--- config.mk ---
export PLATFORM = ihp-sg13g2
export DESIGN_NAME = count_ctrl
export DESIGN_NICKNAME = d
export VERILOG_FILES = /design/src/rtl/count_ctrl.sv
export SDC_FILE = /design/constraint.sdc
export NUM_CORES = 1
export LEC_CHECK = 0
export ABC_AREA = 0
export BUFFER_PORTS_ARGS = -buffer_cell sg13g2_buf_2
export CELL_PAD_IN_SITES_DETAIL_PLACEMENT = 1
export CELL_PAD_IN_SITES_GLOBAL_PLACEMENT = 2
export CORE_MARGIN = 20
export CORE_UTILIZATION = 39
export CTS_CLUSTER_SIZE = 7
export DETAILED_ROUTE_END_ITERATION = 6
export PLACE_DENSITY = 0.95
export SLEW_MARGIN = 15
export SYNTH_ARGS = -nofsm -noshare
export SYNTH_HDL_FRONTEND = slang
export SYNTH_SLANG_ARGS = --single-unit
--- constraint.sdc ---
create_clock -name clk -period 3.4 [get_ports clk]
set_clock_uncertainty 0.2 [all_clocks]
set_input_delay 0.68 -clock clk [delete_from_list [all_inputs] [get_ports clk]]
set_output_delay 0.68 -clock clk [all_outputs]
set_load 0.02 [all_outputs]
--- src/rtl/count_ctrl.sv ---
// count_ctrl: sequences an up/down counter through load, count-up, hold and count-down.
// Optional COUNT_CTRL_LOOP_EN adds a loop input that repeats the up/down pass at the floor.
module count_ctrl #(
  parameter int W  = 4,
  parameter int HW = 4
) (
  input  logic          clk,
  input  logic          rst,
  input  logic          start,
  input  logic          stop,
  input  logic [W-1:0]  cfg_lo,
  input  logic [W-1:0]  cfg_hi,
  input  logic [HW-1:0] cfg_hold,
  input  logic [W-1:0]  count_in,
`ifdef COUNT_CTRL_LOOP_EN
  input  logic          loop,
`endif
  output logic          en,
  output logic          dir,
  output logic          ld,
  output logic [W-1:0]  ld_val,
  output logic          busy,
  output logic          done,
  output logic          err
);
  typedef enum logic [2:0] {IDLE, LOAD, UP, HOLD, DOWN, DONE} state_t;
  state_t state;
  logic [W-1:0] lo, hi;
  logic [HW-1:0] hold, hcnt;
  logic at_hi, at_lo, again;
  assign at_hi = count_in == hi;
  assign at_lo = count_in == lo;
`ifdef COUNT_CTRL_LOOP_EN
  assign again = loop;
`else
  assign again = 1'b0;
`endif
  always_ff @(posedge clk) begin
    if (rst) begin
      state <= IDLE;
      lo    <= '0;
      hi    <= '0;
      hold  <= '0;
      hcnt  <= '0;
      err   <= 1'b0;
    end else if (stop && state != IDLE) begin
      state <= IDLE;
    end else begin
      case (state)
        IDLE: if (start) begin
          if (cfg_lo <= cfg_hi) begin
            lo    <= cfg_lo;
            hi    <= cfg_hi;
            hold  <= cfg_hold;
            err   <= 1'b0;
            state <= LOAD;
          end else err <= 1'b1;
        end
        LOAD: state <= UP;
        UP: if (at_hi) begin
          hcnt  <= hold;
          state <= hold != '0 ? HOLD : DOWN;
        end
        HOLD: begin
          hcnt <= hcnt - HW'(1);
          if (hcnt == HW'(1)) state <= DOWN;
        end
        DOWN: if (at_lo) state <= again ? UP : DONE;
        default: state <= IDLE;
      endcase
    end
  end
  assign ld     = state == LOAD;
  assign ld_val = ld ? lo : '0;
  assign en     = (state == UP && !at_hi) || (state == DOWN && !at_lo);
  assign dir    = state == UP || state == HOLD;
  assign busy   = state != IDLE;
  assign done   = state == DONE;
endmodule

==> results of run 1 <==
-- sequential cells by signal, indices dropped and copies added (netlist names) --
| register | count |
|---|---|
| hcnt | 4 |
| err | 1 |
| hi | 4 |
| lo | 4 |
| hold | 4 |
| state | 3 |
-- critical path, stage by stage --
cell,delay [ns]
buf_2,0.06
xnor2_1,0.09
nand4_1,0.31
a22oi_1,0.19
inv_1,0.06
buf_2,0.10
-- final timing paths --
kind / startpoint / end / slack [ns] / depth (start not counted)
setup reg to reg: state[2] / hi[1] / 1.65 / 6
hold / removal: hi[2] / hi[2] / 0.11 / 2
setup / recovery: count_in[2] / en / 1.02 / 6
hold reg to reg: hi[2] / hi[2] / 0.11 / 2
-- per-layer routing --
layer | vias to the layer above | share of wire | track usage
Metal5 | - | 0 | 0
Metal4 | 0 | 0.013 | 0
Metal3 | 16 | 0.45 | 0.0866
Metal2 | 710 | 0.54 | 0.143
Metal1 | 820 | - | -
-- cells in the final DEF (no fill, tap or decap), types with 2 or more instances in the layout --
cell type | netlist | layout
a221oi_1 | 4 | 4
buf_1 | 4 | 10
nor2b_1 | 5 | 5
and2_1 | 11 | 11
nor4_1 | 2 | 2
a21oi_1 | 9 | 9
tiehi | 1 | 20
or2_1 | 2 | 2
dfrbpq_1 | 20 | 20
nor2_1 | 11 | 11
a22oi_1 | 10 | 10
nand2_1 | 8 | 8
nand4_1 | 11 | 11
buf_4 | 0 | 5
o21ai_1 | 23 | 23
and3_1 | 9 | 9
nand3_1 | 4 | 4
a21o_1 | 8 | 8
nand2b_1 | 7 | 7
xnor2_1 | 8 | 8
nor2b_2 | 2 | 2
inv_1 | 18 | 18
nor3_2 | 2 | 2
nor3_1 | 11 | 11
buf_2 | 1 | 29
-- area by class of cell --
type | count | area [um^2] | share of cell area
tie | 20 | 145 | 0.0454
inverter | 19 | 105 | 0.0329
clock buffer | 5 | 72.6 | 0.0227
sequential | 20 | 980 | 0.306
multi-input combinational | 152 | 1560 | 0.488
timing repair buffer | 39 | 336 | 0.105
-- kinds of logic after synthesis --
kind of cell | count (synthesis)
and+or+nand+nor | 88
AOI/OAI and AO/OA | 55
buffers and inverters | 27
DFF | 20
xor gates and xnor gates | 8
muxes | 1
other | 1
-- where the power goes --
part           internal, uW  total, uW  switching, uW
Sequential              339        347           8.64
Combinational          34.2       84.8           50.6
Clock                  54.1        110           55.8
Total                   427        542            115
-- metrics by stage --
step	total power, uW	std cells
after global routing	564	255
after detailed placement	436	250
after global placement	434	250
after floorplan	407	219
after CTS	547	255
final	542	255
==> metrics, run 1 <==
outcome completed; Std-Cell Rows 21; Slew @ Worst Pin 0.633 ns; Synth Flop Type dfrbpq_1; post-route cell area 0.00320 mm^2; number of fill cells in the layout 508; Yosys reg bits 20; setup ws final 1.02 ns; Setup-failing EPs final 0; Unique masters post-synth 31; max cap viols 0; vias per cell 6.06; Routed WL 6.16 mm; Tmin final 2.38 ns; post-synth top area share 0.347; worst path required time 2.52 ns; first-pass GRT wire length 9.81 mm; CTS Sinks 20; post-synthesis cell area 0.00283 mm^2; Setup Slack @ Placement 1.03 ns; compound-gate portion of the synthesized area 0.203; top-count cell post-synth o21ai_1; xor/xnor share of the synthesized area 0.0411; Avg Cell Area, Syn 14.1 um^2; RSZ-0062 raised after global routing no; ant diodes 0; chip height 125 um; starting density of the core 0.419; TritonRoute pass-1 iters 4; GRT Total Usage 0.0556; CTS Root Cell buf_4; max-fanout violation count 0; area grow syn2layout 13.2%; power per cell area 169 mW/mm^2; largest family of logic cells by synthesized area simple AND/OR/NAND/NOR gates; share of cells above drive strength 1 0.161; worst hold-check path type flip-flop to flip-flop; GRT overflow 0; max-slew violations 0; Routed Antenna Nets 0; mux cell area share after synthesis 0.00642; ranking of synthesized cells by area dfrbpq_1, o21ai_1, buf_16; Setup TNS 0 ns; clock latency on the worst-skew pair 0.20 ns; total CTS buffers 5; Syn Inst Count 200; Worst-path clk slew 0.04 ns; Static Leakage 0.207 uW; fin nets 277; core area 0.00674 mm^2; WL Metal3 2.78 mm; GP Congestion 0.505; fmax 420 MHz; width of the die 125 um; DRC violations left 0; Peak VDD IR 1.76 mV; post-synthesis sequential area ratio 0.347; Buffers on Ports 29; Max-slew headroom 0.747; vias in the first global route 1661; die area 0.0157 mm^2; CP arrival 1.50 ns; Fin. Hold Viols 0; CTS tree built; Metal2 wire length 3.30 mm; initial antenna violation count 0; Metal4 wire len 82 um; warnings from Yosys 1; largest net degree at the start of global routing 9; vias 1546; Period Utilization, post-route 0.700; worst-path maximum fanout 6; Finished Core Util 0.474; IO Pins 30; CP Launch Type input port; CP Class input port to primary output; placed wire-length estimate 4.94 mm; hold slack 0.114 ns; WL/cell 24.2 um; setup bufs post-CTS 0; Placed Instance Area 0.00313 mm^2; H-tree depth 2; Initial DRC Count 56; most frequent cells after synthesis o21ai_1, dfrbpq_1, inv_1; PostCTS Resize Cnt 0; Well Taps 0; Synth area leader dfrbpq_1; clk buf depth 2; simple logic cell fraction of the synthesized area 0.302; CP endpoint kind primary output; cts-stage hold buffer count 0
(Power assumes the default switching activity.)
==> inputs of run 2 (changes only) <==
CORE_UTILIZATION = 36   (was 39)
PLACE_DENSITY = 0.9   (was 0.95)
clock period = 2.2 ns   (was 3.4 ns; I/O delays follow)
==> metrics, run 2 (same netlist as run 1, synthesis figures left out) <==
starting density of the core 0.385; most frequent cells in the layout buf_2, o21ai_1, dfrbpq_1, tiehi, inv_1; Non-Filler Instances 258; clock latency on the worst-skew pair 0.19 ns; placed wire-length estimate 5.08 mm; DRC violations left 0; WL/cell 23.8 um; Fin. Hold Viols 0; commonest non-fill, non-tap cell in the layout buf_2; width of the die 129 um; CP Class flip-flop to primary output; max-fanout violation count 0; worst-path maximum fanout 6; max cap viols 0; Worst-path clk slew 0.04 ns; CTS tree built; CP arrival 1.10 ns; outcome completed; ant diodes 0; fin nets 280; CP endpoint kind primary output; DP Cell Count 253; GRT overflow 0; vias 1515; max-slew violations 0; largest net degree at the start of global routing 9; Peak VDD IR 1.11 mV; area grow syn2layout 13.9%; Setup TNS 0 ns; clk buf depth 2; Std-Cell Rows 22; fmax 574 MHz; TritonRoute pass-1 iters 4; power per cell area 259 mW/mm^2; chip height 129 um; cts-stage hold buffer count 0; H-tree depth 2; CTS Sinks 20; Well Taps 0; worst path required time 1.56 ns; IO Pins 30; vias in the first global route 1585; CP Launch Type flip-flop; RSZ-0062 raised after global routing no; Max-slew headroom 0.895; total CTS buffers 5; initial antenna violation count 0; Routed Antenna Nets 0; share of cells above drive strength 1 0.159; vias per cell 5.87; setup bufs post-CTS 0; PostCTS Resize Cnt 0; Period Utilization, post-route 0.792; worst hold-check path type flip-flop to flip-flop; GRT Total Usage 0.0537; Tot Pwr 835 uW; Metal2 wire length 3.47 mm; GP Congestion 0.510; Routed WL 6.15 mm; Static Leakage 0.246 uW; core area 0.00734 mm^2; Finished Core Util 0.438; Metal4 wire len 121 um; max layer used Metal4; Setup-failing EPs final 0; CTS Root Cell buf_4; first-pass GRT wire length 9.81 mm; Slew @ Worst Pin 0.264 ns; Buffers on Ports 29; Tmin final 1.74 ns; die area 0.0165 mm^2; WL Metal3 2.56 mm; number of fill cells in the layout 551; Initial DRC Count 93
==> run 2: power breakdown <==
| part | internal [uW] | total, uW | switching [uW] |
|---|---|---|---|
| sequential | 524 | 536 | 12.9 |
| combinational | 54.4 | 133 | 78.3 |
| clock | 83.5 | 166 | 81.9 |
==> run 2: critical path: stages, from the launching register on <==
cell,delay [ns]
dfrbpq_1,0.21
buf_1,0.14
inv_1,0.09
nor3_1,0.22
and2_1,0.15
buf_2,0.10
==> run 2: cell type report <==
type	instances	area [um^2]	share of cell area
Sequential cell	20	980	0.304
Timing Repair Buffer	42	357	0.111
Inverter	19	105	0.0327
Multi-Input combinational cell	152	1560	0.485
Tie cell	20	145	0.0451
Clock buffer	5	72.6	0.0225
==> run 2: worst paths after layout <==
| path | from | to | slack (ns) | cells past startpoint |
|---|---|---|---|---|
| setup reg to reg | state[2] | hold[0] | 0.49 | 7 |
| hold / removal | hi[2] | hi[2] | 0.12 | 2 |
| setup / recovery | state[0] | ld_val[1] | 0.46 | 5 |
| hold reg to reg | hi[2] | hi[2] | 0.12 | 2 |
==> run 2: per-layer routing <==
metal / vias up / global-route usage
Metal1: 821 / -
Metal2: 673 / 0.141
Metal3: 21 / 0.0812
Metal4: 0 / 0
Metal5: - / 0
==> run 2: metrics by stage <==
step | hold slack (ns) | worst slack [ns] | cell area (um^2)
finish | 0.118 | 0.458 | 3220
floorplan | 0.0866 | 0.554 | 2960
detailed placement | 0.112 | 0.446 | 3150
global route | 0.140 | 0.280 | 3220
global placement | 0.104 | 0.467 | 3150
CTS | 0.124 | 0.435 | 3220
==> inputs of run 3 (changes only) <==
ABC_AREA = 1   (was 0)
CORE_UTILIZATION = 34   (was 36)
clock period = 1.72 ns   (was 2.2 ns; I/O delays follow)
==> metrics, run 3 <==
post-synth top area share 0.434; ant diodes 0; GRT overflow 0; Tmin final 1.58 ns; vias per cell 5.19; Critical Path, Cell by Cell inv_1, nor3_1, inv_1, nor2_1, buf_2; cts-stage hold buffer count 0; outcome completed; die area 0.0148 mm^2; Setup TNS 0 ns; CTS Sinks 20; setup bufs post-CTS 0; Avg Cell Area, Syn 13.8 um^2; worst-path maximum fanout 5; vias in the first global route 1250; Well Taps 0; chip height 121 um; share of cells above drive strength 1 0.228; CTS tree built; power per cell area 560 mW/mm^2; CP arrival 1.04 ns; worst hold-check path type flip-flop to flip-flop; Most common cell on crit path inv_1; most frequent cells in the layout buf_2, a21oi_1, inv_1; Slew @ Worst Pin 0.192 ns; WL/cell 23.0 um; post-synthesis sequential area ratio 0.434; Non-Filler Instances 219; Placed Instance Area 0.00266 mm^2; setup ws final 0.139 ns; largest net degree at the start of global routing 9; Power Internal 1070 uW; Buffers on Ports 29; Setup Slack @ Placement 0.214 ns; Fin. Hold Viols 0; Max stage delay cell, worst path dfrbpq_1; Syn Inst Count 163; Synth area leader dfrbpq_1; post-route cell area 0.00273 mm^2; Comb pwr share 0.316; Std-Cell Rows 20; CTS Root Cell buf_4; PostCTS Resize Cnt 0; sw frac 0.297; CP endpoint kind primary output; core area 0.00613 mm^2; Initial DRC Count 31; CP Class flip-flop to primary output; Static Leakage 0.201 uW; Setup-failing EPs final 0; Peak VDD IR 2.51 mV; max-fanout violation count 0; fmax 632 MHz; Unique masters post-synth 27; net switching power 454 uW; GRT Total Usage 0.0493; fin nets 241; clock latency on the worst-skew pair 0.19 ns; Synth Flop Type dfrbpq_1; Routed Antenna Nets 0; RSZ-0062 raised after global routing no; max cap viols 0; Finished Core Util 0.445; IO Pins 30; slowest stage delay, CP 0.25 ns; Routed WL 5.04 mm; first-pass GRT wire length 7.82 mm; Worst-path clk slew 0.04 ns; GP Congestion 0.506; ranking of synthesized cells by area dfrbpq_1, a21oi_1, o21ai_1; DP Cell Count 214; clock share of power 0.139; vias 1136; starting density of the core 0.368; initial antenna violation count 0; most frequent cells after synthesis a21oi_1, inv_1, dfrbpq_1; width of the die 121 um; commonest non-fill, non-tap cell in the layout buf_2; TritonRoute pass-1 iters 4; total CTS buffers 5; clk buf depth 2; warnings from Yosys 1; Period Utilization, post-route 0.919; DRC violations left 0; post-synthesis cell area 0.00226 mm^2; placed wire-length estimate 4.22 mm; top-count cell post-synth a21oi_1; Yosys reg bits 20; worst path required time 1.18 ns; Max-slew headroom 0.924; CP Launch Type flip-flop; H-tree depth 2; area grow syn2layout 20.9%; max-slew violations 0; part of the power in registers 0.545
## run 3: cell types whose count changed after synthesis, moves of 8 or more
| cell | before | now |
|---|---|---|
| a21o_1 | 8 | 0 |
| a21oi_1 | 9 | 25 |
| a22oi_1 | 10 | 2 |
| and2_1 | 11 | 0 |
| and3_1 | 9 | 0 |
| nand2_1 | 8 | 16 |
| nand4_1 | 11 | 1 |
| nor3_1 | 11 | 3 |
| xor2_1 | 0 | 8 |
## run 3: cells by family after synthesis
logic type,share of synthesized area
compound gates,0.185
xor+xnor,0.0643
buf+inv,0.0892
flops,0.434
other cells,0.00322
simple gates,0.224
## run 3: area by class of cell
type,instances,area (um^2)
clock buffers,5,72.6
fillers,469,3400
inverters,27,156
multi-input cells,112,1070
flip-flops and latches,20,980
tie cells,20,145
repair buffers,35,307
## run 3: per-layer routing
layer | vias to the layer above | wire [um] | track usage
Metal5 | - | 0 | 0
Metal4 | 0 | 35 | 0
Metal3 | 5 | 2110 | 0.0750
Metal2 | 497 | 2900 | 0.129
Metal1 | 634 | - | -
## run 3: power groups by stage
stage / combinational (uW) / clock [uW] / sequential, uW
after floorplan: 351 / 0 / 828
after global placement: 470 / 0 / 836
after detailed placement: 487 / 0 / 840
after CTS: 490 / 224 / 833
after global routing: 541 / 239 / 840
final: 483 / 213 / 832
## run 3: worst max-delay path, delay by kind of cell (launching register included)
kind	cells	cell delay, ns
DFF	1	0.25
and+or+nand+nor	2	0.23
buffers and inverters	3	0.36
## run 3: through the flow
step / total power, uW / hold slack, ns
2_1_floorplan: 1180 / 0.0754
3_3_place_gp: 1310 / 0.0873
3_5_place_dp: 1330 / 0.0967
4_1_cts: 1550 / 0.109
5_1_grt: 1620 / 0.125
6_report: 1530 / 0.103
## run 3: worst paths after layout
kind / from / endpoint / slack [ns] / cells after the start
worst min register to register: hi[1] / hi[1] / 0.10 / 2
worst max-delay path: state[0] / ld_val[2] / 0.14 / 5
worst min-delay path: hi[1] / hi[1] / 0.10 / 2
worst max register to register: state[1] / hold[3] / 0.37 / 7
